$ cat src/rtl/mult_share_arbiter.sv
// Round-robin arbiter that shares one 32x32 multiplier among NUM_REQ requesters.
// One multiplication in flight; the result returns on a shared, id-tagged response channel.
module mult_share_arbiter #(
  parameter int unsigned NUM_REQ = 4,
  parameter int unsigned ID_W    = $clog2(NUM_REQ)
) (
  input  logic                    clk,
  input  logic                    reset,
  input  logic [NUM_REQ-1:0]      req_valid,
  input  logic [NUM_REQ*32-1:0]   req_a,
  input  logic [NUM_REQ*32-1:0]   req_b,
  output logic [NUM_REQ-1:0]      req_ready,
  output logic                    rsp_valid,
  output logic [ID_W-1:0]         rsp_id,
  output logic [63:0]             rsp_product,
  input  logic                    rsp_ready,
  output logic                    mult_start,
  output logic [31:0]             mult_a,
  output logic [31:0]             mult_b,
  input  logic                    mult_busy,
  input  logic [63:0]             mult_product,
  output logic                    arb_busy
);

  localparam int unsigned OP_W   = 32;
  localparam int unsigned PROD_W = 64;

  typedef enum logic [2:0] {
    ST_IDLE,
    ST_ISSUE,
    ST_ARM,
    ST_RUN,
    ST_RESP
  } state_e;

  state_e              state_q;
  logic [ID_W-1:0]     last_grant_q;
  logic [ID_W-1:0]     cur_id_q;
  logic [OP_W-1:0]     op_a_q;
  logic [OP_W-1:0]     op_b_q;
  logic                mult_start_q;
  logic                rsp_valid_q;
  logic [ID_W-1:0]     rsp_id_q;
  logic [PROD_W-1:0]   rsp_product_q;
  logic                arb_busy_q;

  logic [OP_W-1:0]     a_arr [NUM_REQ];
  logic [OP_W-1:0]     b_arr [NUM_REQ];
  logic                grant_found;
  logic [ID_W-1:0]     grant_id;
  logic [ID_W-1:0]     cand_id;

  for (genvar i = 0; i < NUM_REQ; i++) begin : g_unpack
    assign a_arr[i] = req_a[i*OP_W +: OP_W];
    assign b_arr[i] = req_b[i*OP_W +: OP_W];
  end

  // Rotating scan from last_grant+1; walking offsets downward lets the nearest requester win.
  always_comb begin
    grant_found = 1'b0;
    grant_id    = '0;
    cand_id     = '0;
    for (int k = int'(NUM_REQ); k >= 1; k--) begin
      cand_id = ID_W'((int'(last_grant_q) + k) % int'(NUM_REQ));
      if (req_valid[cand_id]) begin
        grant_found = 1'b1;
        grant_id    = cand_id;
      end
    end
  end

  // Accept is only offered in IDLE so the requester sees the handshake in the grant cycle.
  assign req_ready = (state_q == ST_IDLE && grant_found && !reset)
                     ? (NUM_REQ'(1) << grant_id) : '0;

  always_ff @(posedge clk or posedge reset) begin
    if (reset) begin
      state_q       <= ST_IDLE;
      last_grant_q  <= ID_W'(NUM_REQ - 1);
      cur_id_q      <= '0;
      op_a_q        <= '0;
      op_b_q        <= '0;
      mult_start_q  <= 1'b0;
      rsp_valid_q   <= 1'b0;
      rsp_id_q      <= '0;
      rsp_product_q <= '0;
      arb_busy_q    <= 1'b0;
    end else begin
      mult_start_q <= 1'b0;
      case (state_q)
        ST_IDLE: begin
          if (grant_found) begin
            op_a_q       <= a_arr[grant_id];
            op_b_q       <= b_arr[grant_id];
            cur_id_q     <= grant_id;
            last_grant_q <= grant_id;
            mult_start_q <= 1'b1;
            arb_busy_q   <= 1'b1;
            state_q      <= ST_ISSUE;
          end
        end
        ST_ISSUE: state_q <= ST_ARM;
        // ARM absorbs the multiplier's start-to-busy latency.
        ST_ARM:   state_q <= ST_RUN;
        ST_RUN: begin
          if (!mult_busy) begin
            rsp_product_q <= mult_product;
            rsp_id_q      <= cur_id_q;
            rsp_valid_q   <= 1'b1;
            state_q       <= ST_RESP;
          end
        end
        ST_RESP: begin
          if (rsp_ready) begin
            rsp_valid_q <= 1'b0;
            arb_busy_q  <= 1'b0;
            state_q     <= ST_IDLE;
          end
        end
        default: begin
          state_q    <= ST_IDLE;
          arb_busy_q <= 1'b0;
        end
      endcase
    end
  end

  assign mult_start  = mult_start_q;
  assign mult_a      = op_a_q;
  assign mult_b      = op_b_q;
  assign rsp_valid   = rsp_valid_q;
  assign rsp_id      = rsp_id_q;
  assign rsp_product = rsp_product_q;
  assign arb_busy    = arb_busy_q;

endmodule

$ cat config.mk
export PLATFORM = asap7
export DESIGN_NAME = mult_share_arbiter
export DESIGN_NICKNAME = d
export VERILOG_FILES = /design/src/rtl/mult_share_arbiter.sv
export SDC_FILE = /design/constraint.sdc
export NUM_CORES = 1
export LEC_CHECK = 0
export ABC_AREA = 1
export BUFFER_PORTS_ARGS = -buffer_cell BUFx2_ASAP7_75t_R
export CORE_ASPECT_RATIO = 0.7
export CORE_MARGIN = 0.5
export CORE_UTILIZATION = 51
export CORNER = BC
export DETAILED_ROUTE_END_ITERATION = 16
export HOLD_SLACK_MARGIN = 8.0
export PLACE_DENSITY = 0.86
export SYNTH_ARGS = -nofsm -noshare
export SYNTH_HDL_FRONTEND = slang
export SYNTH_SLANG_ARGS = --single-unit
$ cat constraint.sdc
# times in ps, capacitances in fF
create_clock -name clk -period 697 [get_ports clk]
set_input_delay 104.55 -clock clk [delete_from_list [all_inputs] [get_ports clk]]
set_output_delay 104.55 -clock clk [all_outputs]
set_load 1 [all_outputs]
==> metrics, run 1 <==
clock tree buffer depth 2; post-cts resize count 0; non-filler cells, final 1962; Reg2Reg Depth 10; CP bufs+invs 4; Die Height 15.3 um; vias after detailed routing 13200; Hold Buf Count CTS 0; Worst-Margin Slew 260 ps; most common cell after layout, fill and taps aside BUFx2; io pins 465; crit path kind flop to output pin; Setup-failing EPs final 0; WP data required 592 ps; Mapped Cells 1301; Final Hold Fails 0; synthesis-stage register bit count 140; total power 3.09 mW; Levels on crit path 11; max cap viols 0; status finished clean; combinational share of power 0.710; DP Area 186 um2; WL/cell 2.01 um; fmax 1740 MHz; Hold/Removal Path Class flop to flop; CP max stage cell DFFASRHQNx1; drt first pass iters 4; Tmin final 575 ps; Fill cells 1523; final core occ 0.673; DR vias/cell 6.75; CP peak stage delay 97 ps; Seq/Total Area, Yosys 0.356; Pins Over Slew Limit 0; Ant. Diodes 0; wirelength, routed 3.94 mm; CTS tree built; die area 328 um2; Sw Ratio 0.506; # port buffers 464; Pleak 89.4 nW; Internal Power 1.53 mW; Congestion Overflow GR 0; net load switching power 1.57 mW; htree depth 4; largest net degree at the start of global routing 107; RSZ-0062 raised after global routing false; part of the power in the clock network 0.100; setup ws final 122 ps; critical path cell sequence INVx2 > NAND2x1 > AOI21x1 > NOR2x1 > INVx1 > OAI21x1 > NAND2x2 > NAND2x2 > BUFx6f > AND3x1 > BUFx2; Unique masters post-synth 23; initial detailed-routing violation count 296; # DRC 0; die width 21.4 um; PwrDens 16100 nW/um2; critical path fanouts, max 67; share of cells above drive strength 1 0.284; final instance area 192 um2; DP Wirelength 2.96 mm; gpl congestion 0.593; reg2reg start last_grant_q[0]; peak supply drop 6810 uV; Cell Area, Synth 149 um2; Ys Warns 1; relative slew slack 0.187; area grow syn2layout 29.2%; Worst Setup EP req_ready[1]; clk slew on worst S/H paths 15 ps; root buffer selected by CTS BUFx4; antenna viol nets, final 0; placed cell count 1930; Worst-Skew Late Latency 64 ps; core outline area 286 um2; CP dominant cell by count NAND2x2; commonest non-fill, non-tap cells in the layout BUFx2 (464), INVx1 (343), AOI21x1 (260); Sink Count 140; final worst-path cycle share 0.825; Worst Skew 4.94 ps; critical path capture point type output pin; # nets final 2173; r2r setup slk 184 ps; Top delay family on crit path simple AND/OR/NAND/NOR gates; Critical Path Start Type flop; num rows 52; Syn Area/Cell 0.114 um2; critical path arrival 471 ps; fraction of power consumed by sequential logic 0.190; vias in the first global route 12400; Total Negative Setup Slacks 0 ps; worst r2r dst cur_id_q[1]; post-place setup slack 202 ps; number of setup buffers added after CTS 0; GRT Util Overall 0.146; first-pass GRT wire length 6.15 mm; hold slack final 39.6 ps; number of CTS-inserted buffers 17; Critical path origin last_grant_q[0]; initial core utilization 0.521
kinds of logic (layout without fill, tap and decap cells):
logic type      count (synthesis)  after routing  synth area share
xor+xnor                        2              2           0.00215
buf+inv                       440            858             0.153
compound gates                407            407             0.304
flops                         140            140             0.356
simple gates                  311            311             0.184
other cells                     1            140          0.000294
metal layers:
layer	track usage	part of all wire	wire length, um	vias up
M7	0	0	0	-
M6	0	0	0	2
M5	0.0473	0.066	262	2
M4	0.0513	0.17	662	339
M3	0.276	0.45	1770	1290
M2	0.346	0.32	1250	6640
M1	-	-	-	4969
power by group through the flow:
| stage | Combinational (mW) | Clock [mW] | Sequential (mW) |
|---|---|---|---|
| 6_report | 2.19 | 0.308 | 0.588 |
| 5_1_grt | 2.29 | 0.320 | 0.594 |
| 4_1_cts | 2.17 | 0.309 | 0.588 |
| 3_5_place_dp | 2.16 | 0 | 0.595 |
| 3_3_place_gp | 2.14 | 0 | 0.592 |
| 2_1_floorplan | 1.80 | 0 | 0.586 |
worst min-delay path by stage:
stage	from	to	slack (ps)	depth (start not counted)
6_report	rsp_valid	rsp_valid	40	1
4_1_cts	rsp_valid	rsp_valid	39	1
2_1_floorplan	rsp_valid	rsp_valid	37	1
3_3_place_gp	rsp_valid	rsp_valid	39	1
3_5_place_dp	rsp_valid	rsp_valid	39	1
5_1_grt	rsp_valid	rsp_valid	42	1
synth_stat cells:
cell,instances,area share
BUFx6f,3,0.0029
OA21x2,1,0.00069
BUFx2,71,0.035
AND2x2,4,0.0023
INVx1,345,0.10
XOR2x2,1,0.0011
DFFASRHQNx1,140,0.36
TIEHIx1,1,0.00029
AO32x1,1,0.00078
NAND2x2,3,0.0029
INVx2,2,0.00078
NAND2x1,87,0.051
BUFx4f,4,0.0031
AOI21x1,260,0.20
XNOR2x2,1,0.0011
AO21x1,75,0.044
OAI21x1,69,0.054
AOI22x1,1,0.00098
BUFx3,14,0.0082
BUFx12f,1,0.0018
AND3x1,137,0.080
NOR3x1,1,0.0011
NOR2x1,79,0.046
state kept, by name (all words and copies together) (netlist names):
name,cells
arb_busy,1
cur_id_q,2
last_grant_q,2
mult_a,32
mult_b,32
mult_start,1
rsp_id,2
rsp_product,64
rsp_valid,1
state_q,3
final cells by class:
class | count | area [um2] | share of cell area
inverter | 347 | 15.3 | 0.0793
sequential | 140 | 53.1 | 0.276
multi-input combinational | 720 | 73.2 | 0.380
tap | 104 | 3.03 | 0.0158
clock inverter | 14 | 2.96 | 0.0154
timing repair buffer | 479 | 35.3 | 0.183
clock buffer | 18 | 3.54 | 0.0184
tie | 140 | 6.12 | 0.0318
Note: power is estimated with default switching activity, not from simulation.
==> run 2: changes to the inputs <==
==> constraint.sdc (replaced) <==
# times in ps, capacitances in fF
create_clock -name clk -period 570 [get_ports clk]
set_input_delay 85.5 -clock clk [delete_from_list [all_inputs] [get_ports clk]]
set_output_delay 85.5 -clock clk [all_outputs]
set_load 1 [all_outputs]
==> metrics, run 2 (same netlist as run 1, synthesis figures left out) <==
status complete, but fails checks (was finished clean); failing checks max-slew violations; WL/cell 1.99 um (was 2.01 um); fmax 2190 MHz; die area 328 um2 (unchanged); initial core utilization 0.521 (unchanged); Final Hold Fails 0 (unchanged); peak supply drop 15900 uV (was 6810 uV); Worst-Skew Late Latency 62 ps (was 64 ps); first-pass GRT wire length 6.05 mm (was 6.15 mm); Tmin final 457 ps; Worst Setup EP req_ready[1] (unchanged); critical path fanouts, max 67 (unchanged); reg2reg start last_grant_q[0] (unchanged); Worst-Margin Slew 338 ps (was 260 ps); Sink Count 140 (unchanged); number of setup buffers added after CTS 0 (unchanged); RSZ-0062 raised after global routing false (unchanged); share of cells above drive strength 1 0.284 (unchanged); Pins Over Slew Limit 31 (was 0); clock tree buffer depth 2 (unchanged); GRT Util Overall 0.144 (was 0.146); final worst-path cycle share 0.801; core outline area 286 um2 (unchanged); r2r setup slk 146 ps (was 184 ps); Sw Ratio 0.496 (was 0.506); net load switching power 1.89 mW (was 1.57 mW); max cap viols 0 (unchanged); vias after detailed routing 13200 (about the same); Total Negative Setup Slacks 0 ps (unchanged); Ant. Diodes 0 (unchanged); relative slew slack -0.0568 (was 0.187); area grow syn2layout 28.8% (was 29.2%); Critical path origin last_grant_q[0] (unchanged); die width 21.4 um (unchanged); Critical Path Start Type flop (unchanged); vias in the first global route 12400 (about the same); Die Height 15.3 um (unchanged); DR vias/cell 6.72 (was 6.75); Pleak 89.8 nW (was 89.4 nW); critical path arrival 371 ps (was 471 ps); clk slew on worst S/H paths 13 ps (was 15 ps); initial detailed-routing violation count 257 (was 296); critical path capture point type output pin (unchanged); commonest non-fill, non-tap cells in the layout BUFx2 (465), INVx1 (343), AOI21x1 (260) (was BUFx2 (464), INVx1 (343), AOI21x1 (260)); Hold/Removal Path Class input pin to flop (was flop to flop); largest net degree at the start of global routing 129 (was 107); WP data required 485 ps (was 592 ps); total power 3.82 mW (was 3.09 mW); # port buffers 464 (unchanged); CTS tree built (unchanged); crit path kind flop to output pin (unchanged); hold slack final 30.9 ps (was 39.6 ps); fraction of power consumed by sequential logic 0.188 (was 0.190); Internal Power 1.93 mW (was 1.53 mW); num rows 52 (unchanged); htree depth 4 (unchanged); root buffer selected by CTS BUFx4 (unchanged); part of the power in the clock network 0.097 (was 0.100); Setup-failing EPs final 0 (unchanged); gpl congestion 0.591 (was 0.593); worst r2r dst mult_b[2] (was cur_id_q[1]); number of CTS-inserted buffers 17 (unchanged); most common cell after layout, fill and taps aside BUFx2 (unchanged); placed cell count 1930 (unchanged); # DRC 0 (unchanged); wirelength, routed 3.91 mm (was 3.94 mm); Worst Skew 4.17 ps (was 4.94 ps); # nets final 2173 (unchanged); io pins 465 (unchanged); post-cts resize count 0 (unchanged); Reg2Reg Depth 11 (was 10); Congestion Overflow GR 0 (unchanged); combinational share of power 0.715 (was 0.710); PwrDens 19900 nW/um2 (was 16100 nW/um2); antenna viol nets, final 0 (unchanged); Hold Buf Count CTS 0 (unchanged); non-filler cells, final 1962 (unchanged); drt first pass iters 4 (unchanged); DP Wirelength 2.91 mm (was 2.96 mm); Largest register FFs 64 (unchanged)
-- run 2: changes by cell type in the layout (fill, tap and decap cells not counted), sizes merged --
cell / delta
BUF: +1
INV: +3
CKINVDC: -4
-- run 2: cell type report --
class	count	area (um2)
fillers	1558	94.0
clock inverters	13	1.92
repair buffers	479	35.5
tie cells	140	6.12
inverters	347	15.3
well taps	104	3.03
flip-flops and latches	140	53.1
clock buffers	19	3.67
multi-input cells	720	73.2
-- run 2: power groups by stage --
stage                     Sequential (mW)  Combinational (mW)  Clock (mW)
after detailed placement            0.727                2.64           0
after floorplan                     0.716                2.20           0
after CTS                           0.719                2.64       0.373
after global routing                0.726                2.81       0.385
final                               0.718                2.73       0.371
after global placement              0.724                2.61           0
-- run 2: worst min path at each step --
stage	startpoint	endpoint	slack [ps]	depth (start not counted)
finish	rsp_ready	rsp_valid	31	2
global route	rsp_ready	rsp_valid	28	2
CTS	rsp_ready	rsp_valid	28	2
detailed placement	rsp_valid	rsp_valid	39	1
global placement	rsp_valid	rsp_valid	39	1
floorplan	rsp_valid	rsp_valid	37	1
-- run 2: worst max-delay path, cell delays in order (launching register included) --
cell and delay [ps]:
DFFASRHQNx1 93, NAND2x1 31, OAI21x1 22, NAND2x1 25
NAND2x1 11, AOI21x1 14, NAND2x2 10, NAND2x2 12
BUFx6f 37, AND3x1 30, BUFx2 14
-- run 2: per-stage QoR --
| stage | instance area (um2) | util | worst slack [ps] |
|---|---|---|---|
| after floorplan | 155 | - | 14.2 |
| after global routing | 192 | 0.671 | 89.8 |
| final | 192 | 0.671 | 113 |
| after CTS | 192 | 0.671 | 104 |
| after detailed placement | 186 | 0.652 | 173 |
| after global placement | 186 | 0.652 | 177 |
-- run 2: routing by layer --
metal / vias up / share of wire / routed length [um] / global-route usage
M7: - / 0.0010 / 4 / 0.00124
M5: 2 / 0.070 / 273 / 0.0528
M3: 1151 / 0.46 / 1790 / 0.277
M1: 4969 / - / - / -
M4: 335 / 0.15 / 580 / 0.0570
M2: 6730 / 0.32 / 1260 / 0.322
M6: 2 / 0 / 0 / 0
==> run 3: changes to the inputs <==
--- a/config.mk
+++ b/config.mk
@@ -5,15 +5,15 @@
 export SDC_FILE = /design/constraint.sdc
 export NUM_CORES = 1
 export LEC_CHECK = 0
-export ABC_AREA = 1
+export ABC_AREA = 0
 export BUFFER_PORTS_ARGS = -buffer_cell BUFx2_ASAP7_75t_R
 export CORE_ASPECT_RATIO = 0.7
 export CORE_MARGIN = 0.5
-export CORE_UTILIZATION = 51
+export CORE_UTILIZATION = 46
 export CORNER = BC
 export DETAILED_ROUTE_END_ITERATION = 16
 export HOLD_SLACK_MARGIN = 8.0
-export PLACE_DENSITY = 0.86
+export PLACE_DENSITY = 0.82
 export SYNTH_ARGS = -nofsm -noshare
 export SYNTH_HDL_FRONTEND = slang
 export SYNTH_SLANG_ARGS = --single-unit
==> constraint.sdc (replaced) <==
# times in ps, capacitances in fF
create_clock -name clk -period 401 [get_ports clk]
set_input_delay 60.15 -clock clk [delete_from_list [all_inputs] [get_ports clk]]
set_output_delay 60.15 -clock clk [all_outputs]
set_load 1 [all_outputs]
==> metrics, run 3 <==
status finished clean (was complete, but fails checks); io pins 465 (unchanged); # nets final 2006 (was 2173); Pleak 105 nW (was 89.8 nW); Critical Path Start Type flop (unchanged); # port buffers 464 (unchanged); fmax 2960 MHz; Unique masters post-synth 26 (was 23); CTS tree built (unchanged); Setup-failing EPs final 0 (unchanged); htree depth 4 (unchanged); Sink Count 140 (unchanged); wirelength, routed 4.47 mm (was 3.91 mm); Total Negative Setup Slacks 0 ps (unchanged); WP data required 341 ps (was 485 ps); Ys Warns 1 (unchanged); commonest non-fill, non-tap cells in the layout BUFx2 (467), DFFASRHQNx1 (140), TIEHIx1 (140) (was BUFx2 (465), INVx1 (343), AOI21x1 (260)); top cells by area, synth DFFASRHQNx1 (36%), AO221x1 (13%), OA211x2 (10%) (was DFFASRHQNx1 (36%), AOI21x1 (20%), INVx1 (10%)); simple-gate share of the synthesized area 0.167 (was 0.184); GRT Util Overall 0.145 (was 0.144); number of setup buffers added after CTS 0 (unchanged); Cell Area, Synth 149 um2 (about the same); initial detailed-routing violation count 601 (was 257); core outline area 318 um2 (was 286 um2); peak supply drop 8400 uV (was 15900 uV); Largest register FFs 64 (unchanged); die area 361 um2 (was 328 um2); DP Area 184 um2 (was 186 um2); cell with the most instances after synthesis INVx1 (unchanged); largest net degree at the start of global routing 130 (was 129); DR vias/cell 7.78 (was 6.72); hold slack final 10.6 ps (was 30.9 ps); first-pass GRT wire length 6.71 mm (was 6.05 mm); DP Wirelength 3.11 mm (was 2.91 mm); Fill cells 1580 (was 1558); share of cells above drive strength 1 0.544 (was 0.284); Tmin final 338 ps; Worst-Skew Late Latency 60 ps (was 62 ps); number of CTS-inserted buffers 17 (unchanged); Synth top area share 0.356 (about the same); RSZ-0062 raised after global routing false (unchanged); Die Height 16.1 um (was 15.3 um); Worst Skew 4.75 ps (was 4.17 ps); antenna viol nets, final 0 (unchanged); Reg2Reg Depth 5 (was 11); vias in the first global route 12700 (was 12400); xor and xnor area share after synthesis 0 (was 0.00215); adder-cell share of the synthesized area 0 (unchanged); Synth async-reset ratio 1.00 (unchanged); WL/cell 2.48 um (was 1.99 um); root buffer selected by CTS BUFx8 (was BUFx4); num rows 55 (was 52); area grow syn2layout 29.7% (was 28.8%); drt first pass iters 4 (unchanged); Pins Over Slew Limit 0 (was 31); # DRC 0 (unchanged); clock tree buffer depth 2 (unchanged); critical path capture point type output pin (unchanged); clk slew on worst S/H paths 13 ps (about the same); crit path kind flop to output pin (unchanged); critical path arrival 278 ps (was 371 ps); final instance area 193 um2 (was 192 um2); most common cell after layout, fill and taps aside BUFx2 (unchanged); Ant. Diodes 0 (unchanged); synthesis-stage register bit count 140 (unchanged); PwrDens 19600 nW/um2 (was 19900 nW/um2); gpl congestion 0.586 (was 0.591); Seq/Total Area, Yosys 0.356 (about the same); final worst-path cycle share 0.843; Primary FF master, synth DFFASRHQNx1 (unchanged); non-filler cells, final 1801 (was 1962); most frequent cells after synthesis INVx1 (141), DFFASRHQNx1 (140), OA21x2 (133) (was INVx1 (345), AOI21x1 (260), DFFASRHQNx1 (140)); register area 53.1 um2 (unchanged); vias after detailed routing 14000 (was 13200); Congestion Overflow GR 0 (unchanged); die width 22.5 um (was 21.4 um); Final Hold Fails 0 (unchanged); Compound-Gate Fraction of Synth Area 0.367 (was 0.304); max cap viols 0 (unchanged); Hold/Removal Path Class input pin to asynchronous set/reset pin (was input pin to flop); Worst-Margin Slew 281 ps (was 338 ps); placed cell count 1766 (was 1930); Mapped Cells 1162 (was 1301); initial core utilization 0.468 (was 0.521); critical path fanouts, max 129 (was 67); largest family of logic cells by synthesized area compound AO/OA/AOI/OAI gates (unchanged); Syn Area/Cell 0.128 um2 (was 0.114 um2); relative slew slack 0.120 (was -0.0568); Multi-input gate area 79.5 um2 (was 73.2 um2); area leader, netlist DFFASRHQNx1 (unchanged)
[run 3: changes by cell type after synthesis, sizes merged, moves of 66 or more]
cell,change
OAI21,-66
OA21,+132
NOR2,-76
AND3,-66
AND2,+127
OA211,+129
AOI21,-258
AO221,+128
INV,-205
[run 3: logic make-up after synthesis]
group	count (synthesis)
buffers and inverters	271
AOI/OAI and AO/OA	468
DFF	140
other	1
and+or+nand+nor	282
[run 3: final timing paths]
path                                  start              end  slack (ps)
min in group clk           mult_product[16]  rsp_product[16]          11
min                                   reset  rsp_product[38]          11
min reg2reg                     cur_id_q[0]      cur_id_q[0]          40
max reg2reg                 last_grant_q[0]        mult_b[5]          77
max                         last_grant_q[0]     req_ready[0]          63
max in group asynchronous             reset  last_grant_q[1]         237
[run 3: metal layers]
metal,wire length [um],up-vias,part of all wire,global-route usage
M4,811,365,0.18,0.0710
M1,-,5052,-,-
M5,342,0,0.076,0.0690
M7,0,-,0,0
M3,1890,1416,0.42,0.248
M6,0,0,0,0
M2,1430,7182,0.32,0.338
[run 3: critical path, stage by stage (launching register included)]
cell,delay (ps)
DFFASRHQNx1,63
AOI221x1,27
BUFx6f,36
OA21x2,35
AND3x1,19
BUFx2,14
[run 3: final cells by class]
class	instances	area share
Clock buffer	17	0.0275
Clock inverter	15	0.0185
Inverter	142	0.0326
Multi-Input combinational cell	750	0.412
Sequential cell	140	0.275
Tap cell	110	0.0166
Tie cell	140	0.0317
Timing Repair Buffer	487	0.187
[run 3: stage by stage]
step | power (mW) | utilization | setup slack (ps)
3_5_place_dp | 3.05 | 0.578 | 106
2_1_floorplan | 2.62 | - | 79.8
5_1_grt | 3.90 | 0.607 | 49.9
6_report | 3.79 | 0.607 | 63.2
4_1_cts | 3.77 | 0.606 | 57.0
3_3_place_gp | 3.02 | 0.578 | 109
[run 3: what timing repair did]
action,in CTS,in global routing
hold buffers,0,3
endpoints found under the hold margin,0,3
resized for setup,0,0
endpoints found under the setup margin,0,0
[run 3: power by group]
group          total [mW]  internal (mW)  switching (mW)
Sequential           1.03          0.887           0.142
Combinational        2.04           1.09           0.952
Clock               0.718          0.414           0.304
Total                3.79           2.39            1.40
